===== src/rtl/alu_op_seq_pkg.sv =====
// rtl/alu_op_seq_pkg.sv - shared types and constants for the ALU op sequencer
package alu_op_seq_pkg;

  typedef enum logic [1:0] {
    IDLE = 2'd0,
    WAIT = 2'd1,
    HOLD = 2'd2
  } state_e;

  localparam logic [1:0] OP_ADD = 2'd0;
  localparam logic [1:0] OP_SUB = 2'd1;
  localparam logic [1:0] OP_MUL = 2'd2;
  localparam logic [1:0] OP_DIV = 2'd3;

  // MUL and DIV need unit_done; ADD and SUB finish in one cycle
  localparam logic [3:0] DEFAULT_MULTI_MASK = 4'b1100;

endpackage


===== src/rtl/alu_op_seq_timer.sv =====
// rtl/alu_op_seq_timer.sv - clearable wait-cycle counter with terminal-count flag
module alu_op_seq_timer
  import alu_op_seq_pkg::*;
#(
  parameter int TIMEOUT = 64
) (
  input  logic clk,
  input  logic reset_n,
  input  logic i_clr,
  input  logic i_en,
  output logic o_tc
);

  localparam int W = $clog2(TIMEOUT + 1);

  logic [W-1:0] r_count;

  // count cycles spent waiting; held at zero whenever the sequencer is not waiting
  always_ff @(posedge clk) begin
    if (!reset_n) begin
      r_count <= '0;
    end else if (i_clr) begin
      r_count <= '0;
    end else if (i_en) begin
      r_count <= r_count + 1'b1;
    end
  end

  assign o_tc = (r_count == W'(TIMEOUT - 1));

endmodule


===== src/rtl/alu_op_sequencer.sv =====
// rtl/alu_op_sequencer.sv - ALU op sequencer top; ALU_OP_SEQ_PERF_CNT_EN adds perf counters
module alu_op_sequencer
  import alu_op_seq_pkg::*;
#(
  parameter int                     OP_W       = 2,
  parameter logic [2**OP_W-1:0]     MULTI_MASK = (2**OP_W)'(DEFAULT_MULTI_MASK),
  parameter int                     TIMEOUT    = 64
) (
  input  logic                 clk,
  input  logic                 reset_n,
  input  logic                 op_valid,
  output logic                 op_ready,
  input  logic [OP_W-1:0]      op_code,
  input  logic                 abort,
  output logic [2**OP_W-1:0]   unit_start,
  input  logic [2**OP_W-1:0]   unit_done,
  output logic [2**OP_W-1:0]   select,
  output logic                 res_valid,
  input  logic                 res_ready,
  output logic [OP_W-1:0]      res_op,
  output logic                 timeout_err,
  output logic                 busy
`ifdef ALU_OP_SEQ_PERF_CNT_EN
  ,
  output logic [31:0]          perf_ops,
  output logic [15:0]          perf_timeouts
`endif
);

  localparam int NUM_OPS = 2**OP_W;

  state_e              r_state, w_state_nxt;
  logic [OP_W-1:0]     r_cur_op, w_cur_op_nxt;
  logic                r_timeout_err, w_timeout_err_nxt;
  logic [NUM_OPS-1:0]  r_unit_start, w_unit_start_nxt;
  logic [NUM_OPS-1:0]  w_op_onehot;
  logic [NUM_OPS-1:0]  w_cur_onehot;
  logic                w_accept;
  logic                w_done;
  logic                w_timer_tc;
  logic                w_timer_clr;
  logic                w_res_valid;

  assign w_op_onehot  = {{(NUM_OPS-1){1'b0}}, 1'b1} << op_code;
  assign w_cur_onehot = {{(NUM_OPS-1){1'b0}}, 1'b1} << r_cur_op;

  assign op_ready = reset_n & ~abort &
                    ((r_state == IDLE) | ((r_state == HOLD) & res_ready));
  assign w_accept = op_valid & op_ready;

  // only the unit that was started can complete the current op
  assign w_done = unit_done[r_cur_op];

  // timer restarts from zero on every entry into WAIT
  assign w_timer_clr = (r_state != WAIT) | abort;

  generate
    if (TIMEOUT != 0) begin : g_timer
      alu_op_seq_timer #(
        .TIMEOUT (TIMEOUT)
      ) u_timer (
        .clk     (clk),
        .reset_n (reset_n),
        .i_clr   (w_timer_clr),
        .i_en    (r_state == WAIT),
        .o_tc    (w_timer_tc)
      );
    end else begin : g_no_timer
      assign w_timer_tc = 1'b0;
    end
  endgenerate

  // next-state decode: abort first, then done-before-timeout, then accept of a new op
  always_comb begin
    w_state_nxt       = r_state;
    w_cur_op_nxt      = r_cur_op;
    w_timeout_err_nxt = r_timeout_err;
    w_unit_start_nxt  = '0;
    if (abort) begin
      w_state_nxt       = IDLE;
      w_timeout_err_nxt = 1'b0;
    end else begin
      case (r_state)
        IDLE: begin
          w_state_nxt = IDLE;
        end
        WAIT: begin
          if (w_done) begin
            w_state_nxt       = HOLD;
            w_timeout_err_nxt = 1'b0;
          end else if (w_timer_tc) begin
            w_state_nxt       = HOLD;
            w_timeout_err_nxt = 1'b1;
          end
        end
        HOLD: begin
          if (res_ready) begin
            w_state_nxt       = IDLE;
            w_timeout_err_nxt = 1'b0;
          end
        end
        default: begin
          w_state_nxt = IDLE;
        end
      endcase
      // accept only happens from IDLE or a draining HOLD, so it overrides those moves
      if (w_accept) begin
        w_cur_op_nxt      = op_code;
        w_timeout_err_nxt = 1'b0;
        if (MULTI_MASK[op_code]) begin
          w_state_nxt      = WAIT;
          w_unit_start_nxt = w_op_onehot;
        end else begin
          w_state_nxt = HOLD;
        end
      end
    end
  end

  // control state registers
  always_ff @(posedge clk) begin
    if (!reset_n) begin
      r_state       <= IDLE;
      r_cur_op      <= '0;
      r_timeout_err <= 1'b0;
      r_unit_start  <= '0;
    end else begin
      r_state       <= w_state_nxt;
      r_cur_op      <= w_cur_op_nxt;
      r_timeout_err <= w_timeout_err_nxt;
      r_unit_start  <= w_unit_start_nxt;
    end
  end

  assign w_res_valid = (r_state == HOLD);
  assign res_valid   = w_res_valid;
  assign res_op      = r_cur_op;
  assign timeout_err = r_timeout_err;
  assign unit_start  = r_unit_start;
  assign select      = (r_state == IDLE) ? '0 : w_cur_onehot;
  assign busy        = (r_state != IDLE);

`ifdef ALU_OP_SEQ_PERF_CNT_EN
  logic [31:0] r_perf_ops;
  logic [15:0] r_perf_timeouts;

  // count result transfers and those that carried a timeout; both wrap
  always_ff @(posedge clk) begin
    if (!reset_n) begin
      r_perf_ops      <= '0;
      r_perf_timeouts <= '0;
    end else if (w_res_valid & res_ready) begin
      r_perf_ops <= r_perf_ops + 32'd1;
      if (r_timeout_err) begin
        r_perf_timeouts <= r_perf_timeouts + 16'd1;
      end
    end
  end

  assign perf_ops      = r_perf_ops;
  assign perf_timeouts = r_perf_timeouts;
`endif

endmodule


===== config.mk =====
export PLATFORM = asap7
export DESIGN_NAME = alu_op_sequencer
export DESIGN_NICKNAME = d
export VERILOG_FILES = /design/src/rtl/alu_op_seq_pkg.sv /design/src/rtl/alu_op_seq_timer.sv /design/src/rtl/alu_op_sequencer.sv
export SDC_FILE = /design/constraint.sdc
export NUM_CORES = 1
export LEC_CHECK = 0
export BUFFER_PORTS_ARGS = -buffer_cell BUFx3_ASAP7_75t_R
export CORE_ASPECT_RATIO = 1.2
export CORE_MARGIN = 1.5
export CORE_UTILIZATION = 55
export CORNER = WC
export CTS_CLUSTER_DIAMETER = 50
export DETAILED_ROUTE_END_ITERATION = 8
export PLACE_DENSITY_LB_ADDON = 0.2
export SETUP_SLACK_MARGIN = 10.0
export SYNTH_ARGS = -nofsm -noshare
export SYNTH_HDL_FRONTEND = slang
export SYNTH_SLANG_ARGS = --single-unit
export TNS_END_PERCENT = 20

===== constraint.sdc =====
# times in ps, capacitances in fF
create_clock -name clk -period 535 [get_ports clk]
set_input_delay 80.25 -clock clk [delete_from_list [all_inputs] [get_ports clk]]
set_output_delay 80.25 -clock clk [all_outputs]
set_load 0.5 [all_outputs]

==> flow_summary.json, run 1 <==
{
  "m2_length_um": 67,
  "clockPowerShare_pct": 27.6,
  "cp-start-kind": "flip-flop",
  "yosys-top-cells-area": "DFFHQNx1, AND3x1, AO211x2",
  "start_util_pct": 57.00,
  "period_share_pct": 75.23,
  "drtAntennaViolNets": 0,
  "p_sw_mw": 0.01067,
  "portBuffers": 22,
  "switching_share_pct": 24.59,
  "yosysWarnings": 1,
  "syn_avg_cell_area_um2": 0.1294,
  "io_pins": 25,
  "setup_viol": 0,
  "slew_headroom_pct": 67.01,
  "seq_power_share_pct": 57.8,
  "placed_area_um2": 14.14,
  "drt_iter0_drc": 19,
  "fin_crit_ps": 402.5,
  "dp_hpwl_um": 182.6,
  "worstPathRequired_ps": 455,
  "cts.path.max_buffers": 2,
  "nets": 123,
  "synth_cell_types": 23,
  "highest_layer": "M5",
  "synth.most_common_cell": "DFFHQNx1",
  "p_int_mw": 0.03252,
  "ctsResizeCount": 0,
  "netlist_instances": 89,
  "crit_chain": "NAND2x1 -> AND3x1 -> BUFx3",
  "layout-drive-gt1-share_pct": 45.45,
  "hold_viol_final": 0,
  "synthXorXnorAreaFrac_pct": 4.177,
  "fin_util_pct": 71.07,
  "final_cell_count_no_fill": 146,
  "powerDensity_mw_per_mm2": 3021,
  "grt_usage_pct": 4.954,
  "num_antenna_cells": 0,
  "grt_max_degree": 9,
  "synth-compound-area-share_pct": 21.77,
  "fmax_mhz": 2485,
  "pre_cts_ws_ps": 179.5,
  "cts_buffers": 3,
  "synthToLayoutAreaGrowth_pct": 24.69,
  "tightest_slew_ps": 105.6,
  "htreeDepth": 1,
  "std_cell_rows": 18,
  "root_buffer": "BUFx2",
  "grt_pass1_wl_um": 363,
  "firstDrtPassIters": 4,
  "insertion_delay_ps": 62,
  "finalClockSkew_ps": 5.416,
  "combPwrFrac_pct": 14.6,
  "max_stage_delay_ps": 123,
  "critical_path_class": "flip-flop to primary output",
  "cap_violations": 0,
  "route.m4.wl_um": 36,
  "netlist.area_leader.share_pct": 35.44,
  "design_area_um2": 14.36,
  "synthArstFlopShare_pct": 0,
  "setup_ws_ps": 132.5,
  "routed_wl_um": 217,
  "wl_per_cell_um": 1.486,
  "rsz0062_at_grt": "false",
  "die_h_um": 8.012,
  "die_w_um": 7.177,
  "yosysSeqAreaShare_pct": 35.44,
  "overflow": 0,
  "synthTopCellsByCount": "DFFHQNx1, AND3x1, INVx1",
  "setup_tns_ps": 0,
  "core_area_um2": 20.21,
  "hp-class": "primary input to flip-flop",
  "syn-cell-area_um2": 11.52,
  "dp.cells": 143,
  "fp.dieArea_um2": 57.50,
  "clk_transition_reported_paths_ps": 40,
  "num_vias": 820,
  "ir_worst_vdd_uv": 1255,
  "yosysTopAreaCell": "DFFHQNx1",
  "viasPerCell": 5.616,
  "slew_violations": 0,
  "cp_max_fo": 8,
  "cts_sinks": 14,
  "critPathCaptureType": "primary output",
  "cts_setup_buffers": 0,
  "synth_seq_cells": 14,
  "cp_slowest_cell": "DFFHQNx1",
  "outcome": "completed",
  "dr_wl_m3_um": 103,
  "route.detailed.drc": 0,
  "grt_pass1_vias": 876,
  "cts_tree": "built",
  "leakage_nw": 186.0,
  "place_congestion": 0.5312,
  "synth-simple-area-share_pct": 30.63,
  "ctsHoldBuffers": 0,
  "synthFlopType": "DFFHQNx1",
  "critPathArrivalTime_ps": 322,
  "synth_comb_area_leader": "simple AND/OR/NAND/NOR gates",
  "synthAdderAreaFrac_pct": 0
}
-- power by group through the flow --
stage | logic, mW | clock network [mW] | registers, mW
6_report | 0.00634 | 0.0120 | 0.0251
5_1_grt | 0.00666 | 0.0129 | 0.0251
4_1_cts | 0.00636 | 0.0118 | 0.0251
3_5_place_dp | 0.00634 | 0 | 0.0261
3_3_place_gp | 0.00626 | 0 | 0.0261
2_1_floorplan | 0.00400 | 0 | 0.0260
-- worst max-delay path: cells and delay by family (launching register included) --
kind	cells	cell delay [ps]
buffers and inverters	1	26
flip-flops	1	123
AND/OR/NAND/NOR	2	109
-- placed cells by master (no fill, tap or decap) --
cell type,instances
NOR3x1,1
OR4x1,1
OR2x2,2
OR3x1,4
OAI21x1,1
AO211x2,3
NAND2x1,6
AND3x1,12
OA21x2,4
BUFx2,3
AND3x2,1
OR5x1,1
NAND3x1,1
INVx1,11
BUFx3,22
NOR2x1,2
DFFHQNx1,14
AOI211x1,4
AND2x2,7
TIELOx1,2
OA211x2,5
XNOR2x2,1
XOR2x2,2
-- worst paths after layout --
check                                                 from                          to  slack (ps)  depth (start not counted)
worst max-delay path                            r_state[1]                   select[1]         133                          3
worst min-delay path                            op_code[0]               unit_start[3]          38                          2
worst max register to register  g_timer.u_timer.r_count[0]                  r_state[1]         178                          4
worst min register to register  g_timer.u_timer.r_count[4]  g_timer.u_timer.r_count[4]          98                          2
-- flip-flops by register name, indices dropped and copies added (netlist names) --
| name | cells |
|---|---|
| g_timer.u_timer.r_count | 7 |
| r_state | 2 |
| timeout_err | 1 |
| unit_start | 2 |
| res_op | 2 |
-- logic make-up after synthesis --
group / Yosys count
simple gates: 38
other cells: 1
compound gates: 17
buf+inv: 16
xor+xnor: 3
flops: 14
-- layer usage --
metal,GRT usage [%],vias to the layer above
M2,8.257,413
M5,2.257,0
M7,0,-
M1,-,343
M6,0,0
M4,4.549,12
M3,9.491,52
-- layout make-up --
class	instances	area, um2
Sequential cell	14	4.082
Clock buffer	3	0.2187
Fill cell	123	5.847
Timing Repair Buffer	22	1.925
Tap cell	36	1.050
Tie cell	2	0.08748
Inverter	11	0.4811
Multi-Input combinational cell	58	6.517
-- per-stage QoR --
step	hold slack [ps]	power, mW
6_report	37.72	0.04338
4_1_cts	39.18	0.04330
2_1_floorplan	83.11	0.02997
3_3_place_gp	100.8	0.03232
5_1_grt	35.12	0.04465
3_5_place_dp	98.19	0.03242
No activity file was read; power rests on OpenSTA's default activity.
==> run 2, diff against run 1 <==
--- a/config.mk
+++ b/config.mk
@@ -8,7 +8,7 @@
 export BUFFER_PORTS_ARGS = -buffer_cell BUFx3_ASAP7_75t_R
 export CORE_ASPECT_RATIO = 1.2
 export CORE_MARGIN = 1.5
-export CORE_UTILIZATION = 55
+export CORE_UTILIZATION = 46
 export CORNER = WC
 export CTS_CLUSTER_DIAMETER = 50
 export DETAILED_ROUTE_END_ITERATION = 8
==> constraint.sdc (replaced) <==
# times in ps, capacitances in fF
create_clock -name clk -period 360 [get_ports clk]
set_input_delay 54 -clock clk [delete_from_list [all_inputs] [get_ports clk]]
set_output_delay 54 -clock clk [all_outputs]
set_load 0.5 [all_outputs]
==> run 2 against run 1 <==
Clock power grew 87%. First-iteration DRC count up 63%. Clock skew shrank 0.53 ps. Sequential power grew 47%. Wire length up 0.46%. Critical path depth rose by 1. Critical path type is now flip-flop to flip-flop. Largest cell class unchanged.
==> flow_summary.json, run 2 (synthesized netlist as in run 1, its figures left out) <==
{
  "overflow": 0,
  "largest_reg_flops": 7,
  "regToRegSetupSlack_ps": 19,
  "cap_violations": 0,
  "fin_crit_ps": 340.7,
  "leakage_nw": 206.7,
  "viasPerCell": 5.610,
  "setup_tns_ps": 0,
  "fp.dieArea_um2": 64.17,
  "num_antenna_cells": 0,
  "endpoint": "r_state[1]",
  "p_int_mw": 0.05257,
  "tightest_slew_ps": 77.62,
  "cp_max_fo": 4,
  "grt_max_degree": 9,
  "hold_ws_ps": 9.828,
  "layout-drive-gt1-share_pct": 52.07,
  "combPwrFrac_pct": 14.6,
  "core_area_um2": 23.27,
  "cp-start-kind": "flip-flop",
  "slew_violations": 0,
  "finalClockSkew_ps": 4.890,
  "switching_share_pct": 24.05,
  "cts_sinks": 14,
  "die_w_um": 7.567,
  "clockPowerShare_pct": 32.3,
  "reg2regPathDepth": 4,
  "powerDensity_mw_per_mm2": 4521,
  "clk_transition_reported_paths_ps": 40,
  "ir_worst_vdd_uv": 2060,
  "root_buffer": "BUFx2",
  "cts_buffers": 3,
  "firstDrtPassIters": 2,
  "critPathCaptureType": "flip-flop",
  "grt_pass1_wl_um": 357,
  "portBuffers": 22,
  "ctsHoldBuffers": 0,
  "synthToLayoutAreaGrowth_pct": 33.42,
  "worstPathRequired_ps": 404,
  "start_util_pct": 49.50,
  "final_cell_mix": "BUFx3, DFFHQNx1, AND3x1, BUFx2, INVx1",
  "timing.rr.end": "r_state[1]",
  "hold_viol_final": 0,
  "r2r_start": "g_timer.u_timer.r_count[0]",
  "dp_hpwl_um": 181.2,
  "nets": 133,
  "drtAntennaViolNets": 0,
  "drt_iter0_drc": 31,
  "rsz0062_at_grt": "true",
  "insertion_delay_ps": 64,
  "die_h_um": 8.480,
  "routed_wl_um": 218,
  "cts_tree": "built",
  "grt_pass1_vias": 834,
  "slew_headroom_pct": 75.75,
  "critical_path_class": "flip-flop to flip-flop",
  "htreeDepth": 1,
  "hp-class": "primary input to flip-flop",
  "layout_commonest_cell": "BUFx3",
  "period_share_pct": 94.63,
  "std_cell_rows": 19,
  "io_pins": 25,
  "critPathArrivalTime_ps": 384,
  "seq_power_share_pct": 53.1,
  "startpoint": "g_timer.u_timer.r_count[0]",
  "wl_per_cell_um": 1.371,
  "outcome": "completed",
  "place_congestion": 0.5390,
  "largest-register": "g_timer.u_timer.r_count",
  "final_cell_count_no_fill": 159,
  "grt_usage_pct": 4.378,
  "num_vias": 892,
  "p_sw_mw": 0.01671,
  "dp.cells": 152,
  "setup_viol": 0,
  "fmax_mhz": 2935,
  "cts.path.max_buffers": 2,
  "route.detailed.drc": 0
}
run 2: layer usage:
metal,global-route usage (%),vias to the layer above,wire [um]
M1,-,364,-
M2,8.552,462,86
M3,7.842,50,94
M4,2.735,16,25
M5,2.542,0,11
M6,0,0,0
M7,0,-,0
run 2: worst min-delay path by stage:
| stage | end | cells past startpoint | start | slack [ps] |
|---|---|---|---|---|
| floorplan | unit_start[2] | 1 | op_code[1] | 57 |
| global placement | unit_start[3] | 2 | op_code[0] | 84 |
| detailed placement | unit_start[3] | 2 | op_code[0] | 86 |
| CTS | unit_start[3] | 2 | op_code[0] | 10 |
| global route | unit_start[3] | 2 | op_code[0] | 7 |
| finish | unit_start[3] | 2 | op_code[0] | 10 |
run 2: what timing repair did:
action,4_1_cts,5_1_grt
resized for setup,3,1
endpoints found under the setup margin,4,6
setup buffers,1,2
cloned,0,0
pin swaps,0,1
run 2: stage by stage:
stage	instance area (um2)	total power, mW	setup slack (ps)	util, %
2_1_floorplan	11.56	0.04447	16.24	-
3_3_place_gp	14.71	0.04815	23.73	63.22
3_5_place_dp	14.71	0.04824	19.02	63.22
4_1_cts	15.21	0.06943	11.87	65.35
5_1_grt	15.37	0.07162	8.478	66.04
6_report	15.37	0.06948	19.33	66.04
run 2: final cells by class:
class                           count  area (um2)
Fill cell                         132       7.902
Multi-Input combinational cell     58       6.576
Sequential cell                    14       4.082
Timing Repair Buffer               32       2.683
Tap cell                           38       1.108
Inverter                           11      0.4957
Clock buffer                        4      0.3353
Tie cell                            2     0.08748
run 2: worst max-delay path: stages (launching register included):
cell	delay [ps]
DFFHQNx1	86
OR5x1	93
OR3x1	58
OA211x2	63
NOR3x1	21
run 2: power by group through the flow:
stage | clock network, mW | registers [mW] | logic (mW)
final | 0.0224 | 0.0369 | 0.0102
after global routing | 0.0241 | 0.0369 | 0.0107
after CTS | 0.0225 | 0.0370 | 0.00994
after detailed placement | 0 | 0.0385 | 0.00977
after floorplan | 0 | 0.0386 | 0.00590
after global placement | 0 | 0.0385 | 0.00969
==> run 3, diff against run 2 <==
--- a/config.mk
+++ b/config.mk
@@ -5,10 +5,11 @@
 export SDC_FILE = /design/constraint.sdc
 export NUM_CORES = 1
 export LEC_CHECK = 0
+export ABC_AREA = 1
 export BUFFER_PORTS_ARGS = -buffer_cell BUFx3_ASAP7_75t_R
 export CORE_ASPECT_RATIO = 1.2
 export CORE_MARGIN = 1.5
-export CORE_UTILIZATION = 46
+export CORE_UTILIZATION = 47
 export CORNER = WC
 export CTS_CLUSTER_DIAMETER = 50
 export DETAILED_ROUTE_END_ITERATION = 8
==> run 3 against run 2 <==
Clock power barely moved. Setup slack worse by 10 ps. Worst hold slack better by 2.0 ps. Critical path depth shrank 1. Final area increased by 5.7%. Via count shrank 0.34%. Synthesized cell count rose by 27%. Critical endpoint is now select[3]. Highest routed layer unchanged.
==> flow_summary.json, run 3 <==
{
  "fill_cells": 148,
  "num_vias": 889,
  "synthToLayoutAreaGrowth_pct": 26.73,
  "cp_max_fo": 5,
  "yosysSeqAreaShare_pct": 31.85,
  "synthArstFlopShare_pct": 0,
  "hold_ws_ps": 11.79,
  "synth.most_common_cell": "INVx1",
  "setup_tns_ps": 0,
  "layout-drive-gt1-share_pct": 35.92,
  "critPathArrivalTime_ps": 297,
  "cts.path.max_buffers": 2,
  "synthTopCellsByCount": "INVx1, NAND2x1, DFFHQNx1",
  "rsz0062_at_grt": "true",
  "startpoint": "r_state[1]",
  "netlist.area_leader.share_pct": 31.85,
  "fin_crit_ps": 350.8,
  "netlist_instances": 113,
  "regArea_um2": 4.082,
  "regToRegSetupSlack_ps": 31,
  "largest-register": "g_timer.u_timer.r_count",
  "overflow": 0,
  "placed_area_um2": 15.51,
  "crit_chain": "NAND2x1 -> AND3x1 -> BUFx3",
  "leakage_nw": 220.1,
  "endpoint": "select[3]",
  "viasPerCell": 4.885,
  "layout_commonest_cell": "BUFx3",
  "slew_headroom_pct": 75.70,
  "die_w_um": 7.766,
  "synthFlopType": "DFFHQNx1",
  "portBuffers": 22,
  "clockPowerShare_pct": 31.4,
  "synth_seq_cells": 14,
  "p_sw_mw": 0.01866,
  "hp-class": "primary input to flip-flop",
  "htreeDepth": 1,
  "largest_reg_flops": 7,
  "yosysWarnings": 1,
  "multi_input_area_um2": 6.867,
  "std_cell_rows": 20,
  "grt_pass1_wl_um": 363,
  "cts_sinks": 14,
  "grt_pass1_vias": 906,
  "finalClockSkew_ps": 4.642,
  "final_cell_mix": "BUFx3, INVx1, NAND2x1, DFFHQNx1, NOR2x1",
  "setup_viol": 0,
  "synth_cell_types": 23,
  "drt_iter0_drc": 17,
  "switching_share_pct": 25.90,
  "slew_violations": 0,
  "syn_avg_cell_area_um2": 0.1134,
  "place_congestion": 0.5153,
  "insertion_delay_ps": 63,
  "wl_per_cell_um": 1.170,
  "cts_tree": "built",
  "outcome": "completed",
  "critical_path_class": "flip-flop to primary output",
  "grt_usage_pct": 4.143,
  "route.detailed.drc": 0,
  "nets": 154,
  "ir_worst_vdd_uv": 2044,
  "dp.cells": 173,
  "cp-start-kind": "flip-flop",
  "routed_wl_um": 213,
  "power.total_mw": 0.07204,
  "dp_hpwl_um": 181.1,
  "setup_ws_ps": 9.224,
  "pre_cts_ws_ps": 43.64,
  "cap_violations": 0,
  "max_stage_delay_ps": 111,
  "grt_max_degree": 11,
  "clk_transition_reported_paths_ps": 42,
  "combPwrFrac_pct": 17.2,
  "cp_slowest_cell": "DFFHQNx1",
  "period_share_pct": 97.44,
  "core_area_um2": 25.66,
  "io_pins": 25,
  "firstDrtPassIters": 2,
  "yosys-top-cells-area": "DFFHQNx1, NAND2x1, NOR2x1",
  "num_antenna_cells": 0,
  "powerDensity_mw_per_mm2": 4436,
  "critPathCaptureType": "primary output",
  "p_int_mw": 0.05317,
  "seq_power_share_pct": 51.4,
  "design_area_um2": 16.24,
  "r2r_start": "r_state[1]",
  "tightest_slew_ps": 77.75,
  "syn-cell-area_um2": 12.82,
  "fmax_mhz": 2851,
  "final_cell_count_no_fill": 182,
  "timing.rr.end": "r_state[1]",
  "start_util_pct": 49.94,
  "drtAntennaViolNets": 0,
  "reg2regPathDepth": 8,
  "root_buffer": "BUFx2",
  "fp.dieArea_um2": 67.71,
  "die_h_um": 8.719,
  "worstPathRequired_ps": 306,
  "cts_buffers": 3,
  "yosysTopAreaCell": "DFFHQNx1",
  "hold_viol_final": 0,
  "fin_util_pct": 63.30
}
==> run 3: changes by cell type after synthesis, moves of 7 or more <==
cell     before  now
AOI21x1       0    7
INVx1        11   20
NAND2x1       6   15
NOR2x1        2   13
==> run 3: critical path: cells and delay by family, from the launching register on <==
| kind | cells | cell delay, ps |
|---|---|---|
| flip-flops | 1 | 111 |
| AND/OR/NAND/NOR | 2 | 96 |
| buffers and inverters | 1 | 26 |
==> run 3: cell type report <==
cell class / count / share of cell area (%)
clock buffer: 4 / 2.065
inverter: 23 / 7.451
multi-input combinational: 70 / 42.28
sequential: 14 / 25.13
tap: 40 / 7.181
tie: 2 / 0.5386
timing repair buffer: 29 / 15.35
==> run 3: worst min path at each step <==
stage,cells past startpoint,end,from
finish,2,res_op[1],reset_n
floorplan,1,unit_start[2],op_code[0]
detailed placement,2,unit_start[2],op_code[0]
CTS,2,res_op[1],reset_n
global placement,2,unit_start[2],op_code[0]
global route,2,res_op[1],reset_n
==> run 3: cells by family after synthesis <==
group | after synthesis | share of synthesized area (%)
DFF | 14 | 31.85
buffers and inverters | 28 | 14.33
AOI/OAI and AO/OA | 18 | 15.36
other | 1 | 0.3413
and+or+nand+nor | 52 | 38.11
==> run 3: power groups by stage <==
stage	sequential, mW	combinational, mW	clock, mW
global placement	0.0386	0.0120	0
CTS	0.0370	0.0125	0.0228
floorplan	0.0387	0.00858	0
detailed placement	0.0386	0.0120	0
global route	0.0370	0.0131	0.0238
finish	0.0370	0.0124	0.0226
==> run 3: metal layers <==
metal  track usage (%)  vias to the layer above  wire (um)
M7                   0                        -          0
M6                   0                        0          0
M5               2.361                        0         13
M4               2.656                       17         22
M3               7.233                       35         92
M2               8.338                      438         85
M1                   -                      399          -
==> run 3: what timing repair did <==
item,4_1_cts,5_1_grt
setup buffers,4,0
setup endpoints to repair,5,6
resized for setup,1,0
endpoints found under the hold margin,1,0
hold buffers,1,0
pin swaps,3,0
